$ cat config.mk
export PLATFORM = ihp-sg13g2
export DESIGN_NAME = pes_decoder
export DESIGN_NICKNAME = d
export VERILOG_FILES = /design/src/rtl/pes_decoder.sv
export SDC_FILE = /design/constraint.sdc
export NUM_CORES = 1
export LEC_CHECK = 0
export BUFFER_PORTS_ARGS = -buffer_cell sg13g2_buf_2
export CORE_AREA = 22 22 85 88
export DETAILED_ROUTE_END_ITERATION = 10
export DIE_AREA = 0 0 107 110
export PLACE_DENSITY = 0.77
export SLEW_MARGIN = 5
export SYNTH_ARGS = -nofsm -noshare
export SYNTH_HDL_FRONTEND = slang
export SYNTH_SLANG_ARGS = --single-unit
export TNS_END_PERCENT = 10
$ cat constraint.sdc
create_clock -name clk -period 1.16 [get_ports clk]
set_input_delay 0.232 -clock clk [delete_from_list [all_inputs] [get_ports clk]]
set_output_delay 0.232 -clock clk [all_outputs]
set_load 0.02 [all_outputs]
$ cat src/rtl/pes_decoder.sv
// rtl/pes_decoder.sv - buffered 3-to-8 one-hot decoder with a 2-entry FIFO.
// Optional odd-parity check on i is enabled by defining PES_DECODER_PARITY_EN.
module pes_decoder (
  input  logic       clk,
  input  logic       rst_n,
  input  logic       en,
  input  logic [2:0] i,
  input  logic       in_valid,
  output logic       in_ready,
  output logic [7:0] y,
  output logic       out_valid,
  input  logic       out_ready,
  output logic [7:0] dec_cnt
`ifdef PES_DECODER_PARITY_EN
  ,
  input  logic       i_par,
  output logic       err
`endif
);

  typedef enum logic [1:0] {
    EMPTY = 2'd0,
    ONE   = 2'd1,
    FULL  = 2'd2
  } occ_t;

  occ_t       state, state_nxt;
  logic [2:0] mem [2];
  logic       wr_ptr;
  logic       rd_ptr;
  logic       accept;
  logic       word_ok;
  logic       push;
  logic       pop;

`ifdef PES_DECODER_PARITY_EN
  // Odd parity over {i, i_par} marks a good word; bad words are consumed but never stored.
  assign word_ok = ^{i, i_par};
`else
  assign word_ok = 1'b1;
`endif

  always_comb begin
    in_ready  = en && (state != FULL);
    out_valid = (state != EMPTY);
    accept    = in_valid && in_ready;
    push      = accept && word_ok;
    pop       = en && out_valid && out_ready;
    y         = out_valid ? (8'd1 << mem[rd_ptr]) : 8'd0;
  end

  always_comb begin
    state_nxt = state;
    case (state)
      EMPTY: if (push) state_nxt = ONE;
      ONE: begin
        if (push && !pop)      state_nxt = FULL;
        else if (pop && !push) state_nxt = EMPTY;
      end
      FULL:  if (pop) state_nxt = ONE;
      default: state_nxt = EMPTY;
    endcase
  end

  always_ff @(posedge clk) begin
    if (!rst_n) begin
      state   <= EMPTY;
      wr_ptr  <= 1'b0;
      rd_ptr  <= 1'b0;
      dec_cnt <= 8'd0;
    end else begin
      state <= state_nxt;
      if (push) begin
        mem[wr_ptr] <= i;
        wr_ptr      <= ~wr_ptr;
      end
      if (pop) begin
        rd_ptr  <= ~rd_ptr;
        dec_cnt <= dec_cnt + 8'd1;
      end
    end
  end

`ifdef PES_DECODER_PARITY_EN
  always_ff @(posedge clk) begin
    if (!rst_n) err <= 1'b0;
    else        err <= accept && !word_ok;
  end
`endif

endmodule
-- After elaboration in Yosys (flattened, before gate mapping)
Memory sizes are Yosys's and may differ from the RTL's. A register that Yosys moved wholly into a read port is not among the register bits.
Cells that the tools add are included.
- reduce and logical (&&, ||, !) cells: 11
- equality and inequality tests: 6
- bitwise operators: 2
- shift operators: 1
- muxes and demuxes: 11
- add/subtract/negate cells: 1
- operators by type and width (cell ; number):
    $add A8 B1 Y8 const B ; 1
    $mux W2 ; 4
    $mux W8 ; 1
    $shl A1 B3 Y8 const A ; 1
    $logic_and A1 B1 Y1 ; 6
    $ne A2 B2 Y1 const B ; 3
    $pmux W2 S3 ; 1
    $mux W1 ; 5
    $ne A3 B3 Y1 const B ; 1
    $reduce_and A3 Y1 ; 1
    $eq A2 B1 Y1 const B ; 1
    $eq A2 B2 Y1 const B ; 1
    $logic_not A1 Y1 ; 2
    $logic_not A2 Y1 ; 1
    $not A1 Y1 ; 2
    $reduce_bool A2 Y1 ; 1
- input port bits: 8
- memories kept: 1
- logic and storage cells: 37
- register bits after elaboration: 12
- RAM bits: 6
- output and inout port bits: 18
- memories (memory ; depth ; width ; rd ports ; clocked after Yosys merged registers in ; wr ports ; RTL line ; source):
    mem ; 2 ; 3 ; 1 ; 1 ; 1 ; 28 ; logic [2:0] mem [2];

-- Depth between registers and ports, before layout
Gate-level depths: netlist of run 1.
- depth in word-level cells: 8
- gate-level depth with buffers: 4
- gate-level depth less buffers: 4

-- Least setup slack after synthesis of run 1
Ideal clock, no wire load.
- path kind: flip-flop to output port
- start: register state[1]
- end: output port y[3]
- stages on the path, launching flop included: 5
- path buffers: 0
- arrival: 0.709 ns
- path slack: 0.219 ns
- cells stage by stage: dfrbpq_1 > nor2_2 > inv_1 > nand2b_1 > nor2_1
- word-level cells in the longest chain between the ends: 2
- ends and longest elaborated chain (item ; RTL line ; source):
    from (decl) ; 27 ; occ_t state, state_nxt;
    from (signal assigned) ; 72 ; state <= state_nxt;
    $reduce_bool A2 Y1 ; 45 ; out_valid = (state != EMPTY);
    named net out_valid ; 11 ; output logic out_valid,
    $mux W8 ; 49 ; y = out_valid ? (8'd1 << mem[rd_ptr]) : 8'd0;
    to (decl) ; 10 ; output logic [7:0] y,
The timed path passes the listed nets, and every way through them passes these cells.

==> results, run 1 <==
- The number of cells on the worst reg-to-reg path is 4.
- Setup violations remaining at the end of the flow were counted as 0.
- After the first detailed-routing iteration, the DRC count stood at 15.
- TritonCTS built the clock tree.
- The post-route cell area is 0.00231 mm².
- After synthesis, the netlist uses 23 different library cells.
- The number of max-fanout violations in the final report is 0.
- The internal reg-to-reg setup slack is 220 ps.
- The average wire per standard cell is 20.1 µm.
- The non-filler instance count after layout is 160.
- The total detailed-routing wirelength is 3210 µm.
- Dividing the final minimum period by the clock period gives 99.8%.
- The placed wire-length estimate after detailed placement is 2590 µm.
- The effective utilization at floorplan is 44.9%.
- Tap insertion was completed with 0 tapcells.
- The global-route usage over all layers is 3.96%.
- The final-stage net count is 169.
- The tightest slew margin relative to the limit is 91.4%.
- The hold violation count in the final report is 0.
- 0 antenna diodes ended up in the layout.
- The power density of the placed cells is 611 mW/mm².
- The slowest stage of the critical path belongs to the cell dfrbpq_2.
- For this design the top-level I/O count stands at 26.
- The category of the most critical setup path is flip-flop to output pin.
- Dividing the detail-routed via count by the number of cells gives 5.25.
- The initial antenna violation count is 0.
- Timing would allow up to 0.864 GHz.
- The worst register-to-register path begins at dec_cnt[2].
- The run finished with clean final reports.
- The area of placed instances is 0.00219 mm².
- Measured along the x axis, the die boundary spans 107 µm.
- The via count of the routed design is 840.
- Setup repair after global routing could not meet its margin everywhere.
- The total die area is 0.0118 mm².
- The number of clock buffers added by TritonCTS is 5.
- STA classifies the critical path startpoint as a flip-flop.
- For this design the static power due to leakage is 118 nW.
- The deepest level of the CTS H-tree is 2.
- The weighted congestion reported at the end of routability-driven placement is 0.487.
- The global-route wire length before repair is 5150 µm.
- Buffers added to address setup during post-CTS repair amount to 0.
- The pin count of the biggest net entering global routing is 9.
- For the worst-skew pair, the clock arrives at the later sink with an insertion delay of 190 ps.
- Averaged over all synthesized cells, the footprint is 16.8 µm².
- OpenSTA, run right after detailed placement, puts the worst setup slack at 142 ps.
- The max-slew violation count is 0.
- The remaining antenna violation count after routing is 0.
- For the final database, setup skew stands at 5.68 ps.
- The endpoint of the worst-slack reg-to-reg timing path is dec_cnt[6].
- In the routed design, unresolved DRC markers number 0.
- The worst hold path was traced through 3 stages.
- The number of buffers added to fix hold violations after cts is 0.
- The data arrival time of the critical path is 930 ps.
- The core region is 0.00404 mm².
- For this run, the number of Yosys warnings is 1.
- The worst hold path terminates at mem[0][1].
- The layout overhead on the synthesized area is 27.2%.
- Measured along the y axis, the die boundary spans 110 µm.
- The classification of the worst-slack hold path is input pin to flip-flop.
- CTS placed an instance of buf_2 at the clock tree root.
- The count of buffers inserted at the top-level ports is 25.
- The delay of the slowest cell on the worst path is 230 ps.
- The transition time at the pin with the least slew margin is 217 ps.
- The cell count after placement is 154.
- The post-synthesis cell area is 0.00181 mm².
- The total overflow left after global routing is 0.
- The via count of the first global-routing pass is 885.
- For the finished layout, the period the worst path requires is 1160 ps.
- The synthesized design contains 19 register bits.
- The proportion of layout cells with a drive suffix above 1 is 28.7%.
- The buffer depth of the longest clock path is 2.
- Along the worst path, the maximum fanout reaches 6.
- After clock tree synthesis, the clock-pin slew on the worst setup and hold paths is 60 ps.
- Walking the worst path, the cells encountered are mux2_1, nand2b_2, nor2b_1, buf_2.
- For the worst setup path, the data required time is 930 ps.
- The first detailed-routing pass ran for 4 iterations.
- The max-capacitance violation count is 0.
- The worst-case IR drop observed on VDD is 4.95 mV.
- The part of the Yosys area used for sequential elements is 51.3%.
- Counting the fill cells in the layout gives 224.
- The worst setup margin is 1.93 ps.
- The startpoint identified for the worst hold timing path is i[1].
- The count of clock tree sinks is 19.
- The nature of the critical path endpoint is an output pin.
- Synthesis handed over a netlist of 108 instances.
- The floorplan has 17 rows.
## critical path: cells and delay by family, from the launching register on
family / cells / cell delay [ps]
muxes: 1 / 180
buffers and inverters: 1 / 110
and+or+nand+nor: 2 / 220
DFF: 1 / 230
## report_power, final
part	internal [mW]	switching [mW]
logic	0.0932	0.0939
registers	0.966	0.0345
clock network	0.0882	0.134
## kinds of logic after synthesis
group	share of synthesized area, %
xor gates and xnor gates	8.80
buffers and inverters	2.80
AOI/OAI and AO/OA	3.89
other	0.400
muxes	7.00
and+or+nand+nor	25.8
DFF	51.3
## per-layer routing
metal / up-vias / wire, µm / GRT usage, %
Metal3: 15 / 1280 / 5.83
Metal1: 456 / - / -
Metal5: - / 0 / 0
Metal4: 0 / 81 / 0
Metal2: 369 / 1850 / 10.5
## worst max-delay path by stage
stage                    from          to  slack (ps)  depth (start not counted)
floorplan            state[1]        y[3]         220                          4
global placement    out_ready  dec_cnt[3]         180                          6
detailed placement         en  dec_cnt[3]         140                          6
CTS                 mem[0][0]        y[5]        -0.2                          5
global route        flip-flop        y[1]         -70                          4
finish              flip-flop        y[1]           2                          4
## cell type report
| cell class | instances | area (µm²) | area share, % |
|---|---|---|---|
| Multi-Input combinational cell | 79 | 853 | 36.9 |
| Tie cell | 19 | 138 | 5.97 |
| Timing Repair Buffer | 29 | 285 | 12.3 |
| Sequential cell | 19 | 938 | 40.6 |
| Inverter | 8 | 43.5 | 1.89 |
| Clock buffer | 5 | 45.4 | 1.97 |
| Clock inverter | 1 | 5.44 | 0.236 |
## flip-flops by register name, indices dropped and copies added (netlist names), named ones only
register and flops:
state 2, rd_ptr 1, wr_ptr 1, mem 6, dec_cnt 8
## through the flow
stage / util [%] / TNS [ps] / hold slack, ps / power, mW
4_1_cts: 55.6 / -0.224 / 218 / 1.40
6_report: 57.1 / 0 / 221 / 1.41
2_1_floorplan: - / 0 / 299 / 1.12
3_3_place_gp: 54.3 / 0 / 310 / 1.17
3_5_place_dp: 54.3 / 0 / 313 / 1.18
5_1_grt: 57.1 / -344 / 217 / 1.47
## cell usage after synthesis
cell | n | share of area [%]
nand2b_1 | 1 | 0.50
mux2_1 | 7 | 7.0
a21oi_1 | 1 | 0.50
nor2_2 | 2 | 1.2
tiehi | 1 | 0.40
nor2b_2 | 1 | 0.70
o21ai_1 | 2 | 1.0
nor4_2 | 1 | 1.2
nor3_1 | 3 | 1.5
inv_1 | 8 | 2.4
dfrbpq_1 | 19 | 51
a22oi_1 | 4 | 2.4
nand2_1 | 8 | 3.2
nor2b_1 | 6 | 3.0
and2_1 | 1 | 0.50
xnor2_1 | 10 | 8.0
xor2_1 | 1 | 0.80
buf_1 | 1 | 0.40
nand4_1 | 1 | 0.60
nand3_1 | 2 | 1.0
nand2_2 | 1 | 0.60
nor2_1 | 22 | 8.8
nor4_1 | 5 | 3.0
## repair_timing
item | CTS | global route
pin swaps | 0 | 2
hold endpoints to repair | 0 | 0
endpoints found under the setup margin | 5 | 8
resized for setup | 1 | 12
## cell usage in the layout (no fill, tap or decap), types with 5 or more instances in the layout
cell type,count
dfrbpq_1,15
mux2_1,7
inv_1,9
nor2_1,19
nor4_1,5
nor2_2,5
tiehi,19
nand2_1,7
xnor2_1,10
buf_2,28
(Power assumes the default switching activity.)
==> run 2, diff against run 1 <==
BUFFER_PORTS_ARGS = default   (was -buffer_cell sg13g2_buf_2)
CORE_AREA = default   (was 22 22 85 88)
CORE_MARGIN = 22   (was default)
CORE_UTILIZATION = 37   (was default)
DIE_AREA = default   (was 0 0 107 110)
DONT_BUFFER_PORTS = 1   (was default)
PLACE_DENSITY = 0.59   (was 0.77)
==> run 2 against run 1 <==
  * Global-route usage down 0.32 points
  * Total power up 4.5%
  * Via count down 9.0%
  * Maximum frequency up 4.5%
  * Worst hold slack worse by 72 ps
  * Clock-buffer cell count unchanged
  * First-iteration DRC count rose to 4.1 times the previous value
  * Highest routed layer unchanged
  * Sequential cell count unchanged
  * Combinational power down 12%
  * Clock power up 38%
==> results, run 2 (synthesis gave the netlist of run 1 again) <==
- The transition time at the pin with the least slew margin is 240 ps (was 217 ps).
- The number of buffers added to fix hold violations after cts is 0 (unchanged).
- The number of cells on the worst reg-to-reg path is 5 (was 4).
- The tightest slew margin relative to the limit is 90.4% (was 91.4%).
- The width of the chip is 114 µm (was 107 µm).
- The number of placement rows was 18 (was 17).
- The later-pin clock latency in the skew report was 190 ps (about the same).
- Registers with the most flip-flops: dec_cnt: 8 flops, mem: 6 flops, state: 2 flops (unchanged).
- The final count of negative-setup-slack endpoints is 0 (unchanged).
- The via count of the first global-routing pass is 797 (was 885).
- The count of antenna diodes in the layout is 0 (unchanged).
- The via count of the routed design is 764 (was 840).
- The max-slew violation count is 0 (unchanged).
- The count of boundary I/O pins was 26 (unchanged).
- The hold violation count in the final report is 0 (unchanged).
- The first-pass iteration count of the detailed router is 4 (unchanged).
- The final-stage net count is 149 (was 169).
- The y dimension of the die came to 114 µm (was 110 µm).
- The flip-flop count of the largest register, all copies and words added is 8 (unchanged).
- The register name with the most flops is dec_cnt (unchanged).
- The global-route usage over all layers came to 3.64% (was 3.96%).
- The required time of the critical path came to 930 ps (about the same).
- The number of max-fanout violations in the final report is 0 (unchanged).
- Highest-count cells in the layout ignoring fill and taps: tiehi (19), dfrbpq_1 (18), nor2_1 (16) (was buf_2 (28), nor2_1 (19), tiehi (19)).
- The total clock buffers created by CTS came to 5 (unchanged).
- The number of remaining DRC errors came to 0 (unchanged).
- The total global routing overflow came to 0 (unchanged).
- The final critical delay including setup and external delays was 1110 ps (was 1160 ps).
- The classification of the worst-slack hold path is input pin to flip-flop (unchanged).
- The buffer depth of the longest clock path was 2 (unchanged).
- The category of the most critical setup path is flip-flop to output pin (unchanged).
- The total detailed-routing wirelength was 3090 µm (was 3210 µm).
- The final period utilization is 95.5% (was 99.8%).
- The placed wire-length estimate after detailed placement came to 2560 µm (was 2590 µm).
- The core outline area came to 0.00474 mm² (was 0.00404 mm²).
- The clock-pin slew of the registers on the worst-case setup and hold paths is 40 ps (was 60 ps).
- The worst supply voltage drop on vdd is 3.06 mV (was 4.95 mV).
- The deepest level of the CTS H-tree is 2 (unchanged).
- The max-capacitance violation count came to 0 (unchanged).
- The post-CTS setup buffer count is 0 (unchanged).
- The global-route wire length before repair is 5000 µm (was 5150 µm).
- The achievable frequency came to 0.903 GHz (was 0.864 GHz).
- The number of tapcells is 0 (unchanged).
- The effective utilization at floorplan is 38.3% (was 44.9%).
- The remaining antenna violation count after routing came to 0 (unchanged).
- The number of DRC markers after the initial detailed-route iteration is 62 (was 15).
- The area of placed instances is 0.00200 mm² (was 0.00219 mm²).
- The most common cell after layout, fill and taps aside is tiehi (was buf_2).
- The area of combinational cells with multiple inputs was 864 µm² (was 853 µm²).
- The initial antenna violation count is 0 (unchanged).
- The clock tree from TritonCTS is done (unchanged).
- The count of clock tree sinks was 19 (unchanged).
- The count of buffers inserted at the top-level ports came to 0 (was 25).
- The proportion of layout cells with a drive suffix above 1 was 15.0% (was 28.7%).
- The data arrival time of the critical path is 880 ps (was 930 ps).
- The post-detailed-route via-to-cell ratio was 5.46 (was 5.25).
- The layout overhead on the synthesized area is 16.9% (was 27.2%).
- The standby leakage power is 169 nW (was 118 nW).
- The total die area was 0.0130 mm² (was 0.0118 mm²).
- The power density of the placed cells is 695 mW/mm² (was 611 mW/mm²).
- The number of fill cells is 291 (was 224).
- The root buffer selected by CTS is buf_4 (was buf_2).
- The post-route cell area came to 0.00212 mm² (was 0.00231 mm²).
- Status: finished, final reports clean (unchanged).
- The largest fanout on the critical path was 6 (unchanged).
- The nature of the critical path endpoint was an output pin (unchanged).
- The pin count of the biggest net entering global routing was 9 (unchanged).
- The weighted congestion reported at the end of routability-driven placement is 0.558 (was 0.487).
- The number of cells on the worst hold path is 2 (was 3).
- The average wire per standard cell was 22.1 µm (was 20.1 µm).
- The register area is 933 µm² (was 938 µm²).
- RSZ-0062 raised after global routing: true (unchanged).
- The largest clock skew in the final design is 4.64 ps (was 5.68 ps).
- The minimum hold slack came to 149 ps (was 221 ps).
- The type of element launching the critical path is a flip-flop (unchanged).
## run 2: final cells by class
cell class              count  share of cell area, %
clock inverters             1                  0.257
inverters                   8                   2.05
clock buffers               5                   3.42
multi-input cells          79                   40.7
flip-flops and latches     19                   44.0
repair buffers              9                   3.08
tie cells                  19                   6.50
## run 2: path summary, 6_finish.rpt
kind         slack, ps    endpoint       from
max                 50        y[0]  flip-flop
min                150   mem[0][1]       i[1]
max reg2reg        210  dec_cnt[6]   state[1]
min reg2reg        330   mem[0][2]  mem[0][2]
## run 2: timing repair
action / 4_1_cts / 5_1_grt
setup endpoints to repair: 4 / 8
gates resized for setup: 0 / 11
pin swaps: 0 / 1
## run 2: stage by stage
step | power, mW | TNS, ps | util (%) | setup slack (ps) | instances
global placement | 1.15 | 0 | 42.3 | 205 | 134
CTS | 1.47 | -143 | 43.9 | -41.2 | 140
global route | 1.54 | -34.2 | 44.8 | -12.3 | 140
finish | 1.47 | 0 | 44.8 | 52.3 | 140
detailed placement | 1.16 | 0 | 42.3 | 170 | 134
floorplan | 1.12 | 0 | - | 219 | 126
## run 2: routing by layer
layer | GRT usage (%) | wire length [µm] | vias up
Metal1 | - | - | 420
Metal2 | 9.82 | 1740 | 332
Metal3 | 5.37 | 1310 | 12
Metal4 | 0 | 39 | 0
Metal5 | 0 | 0 | -
## run 2: report_power, final
group,switching [mW],total [mW],internal (mW)
sequential,0.0344,1.00,0.967
combinational,0.0878,0.164,0.0765
clock,0.146,0.307,0.161
total,0.268,1.47,1.20
## run 2: worst max-delay path, cell delays in order, from the launching register on
cell      delay (ps)
dfrbpq_2         210
mux2_1           180
nand2b_2         160
nor2_2           140
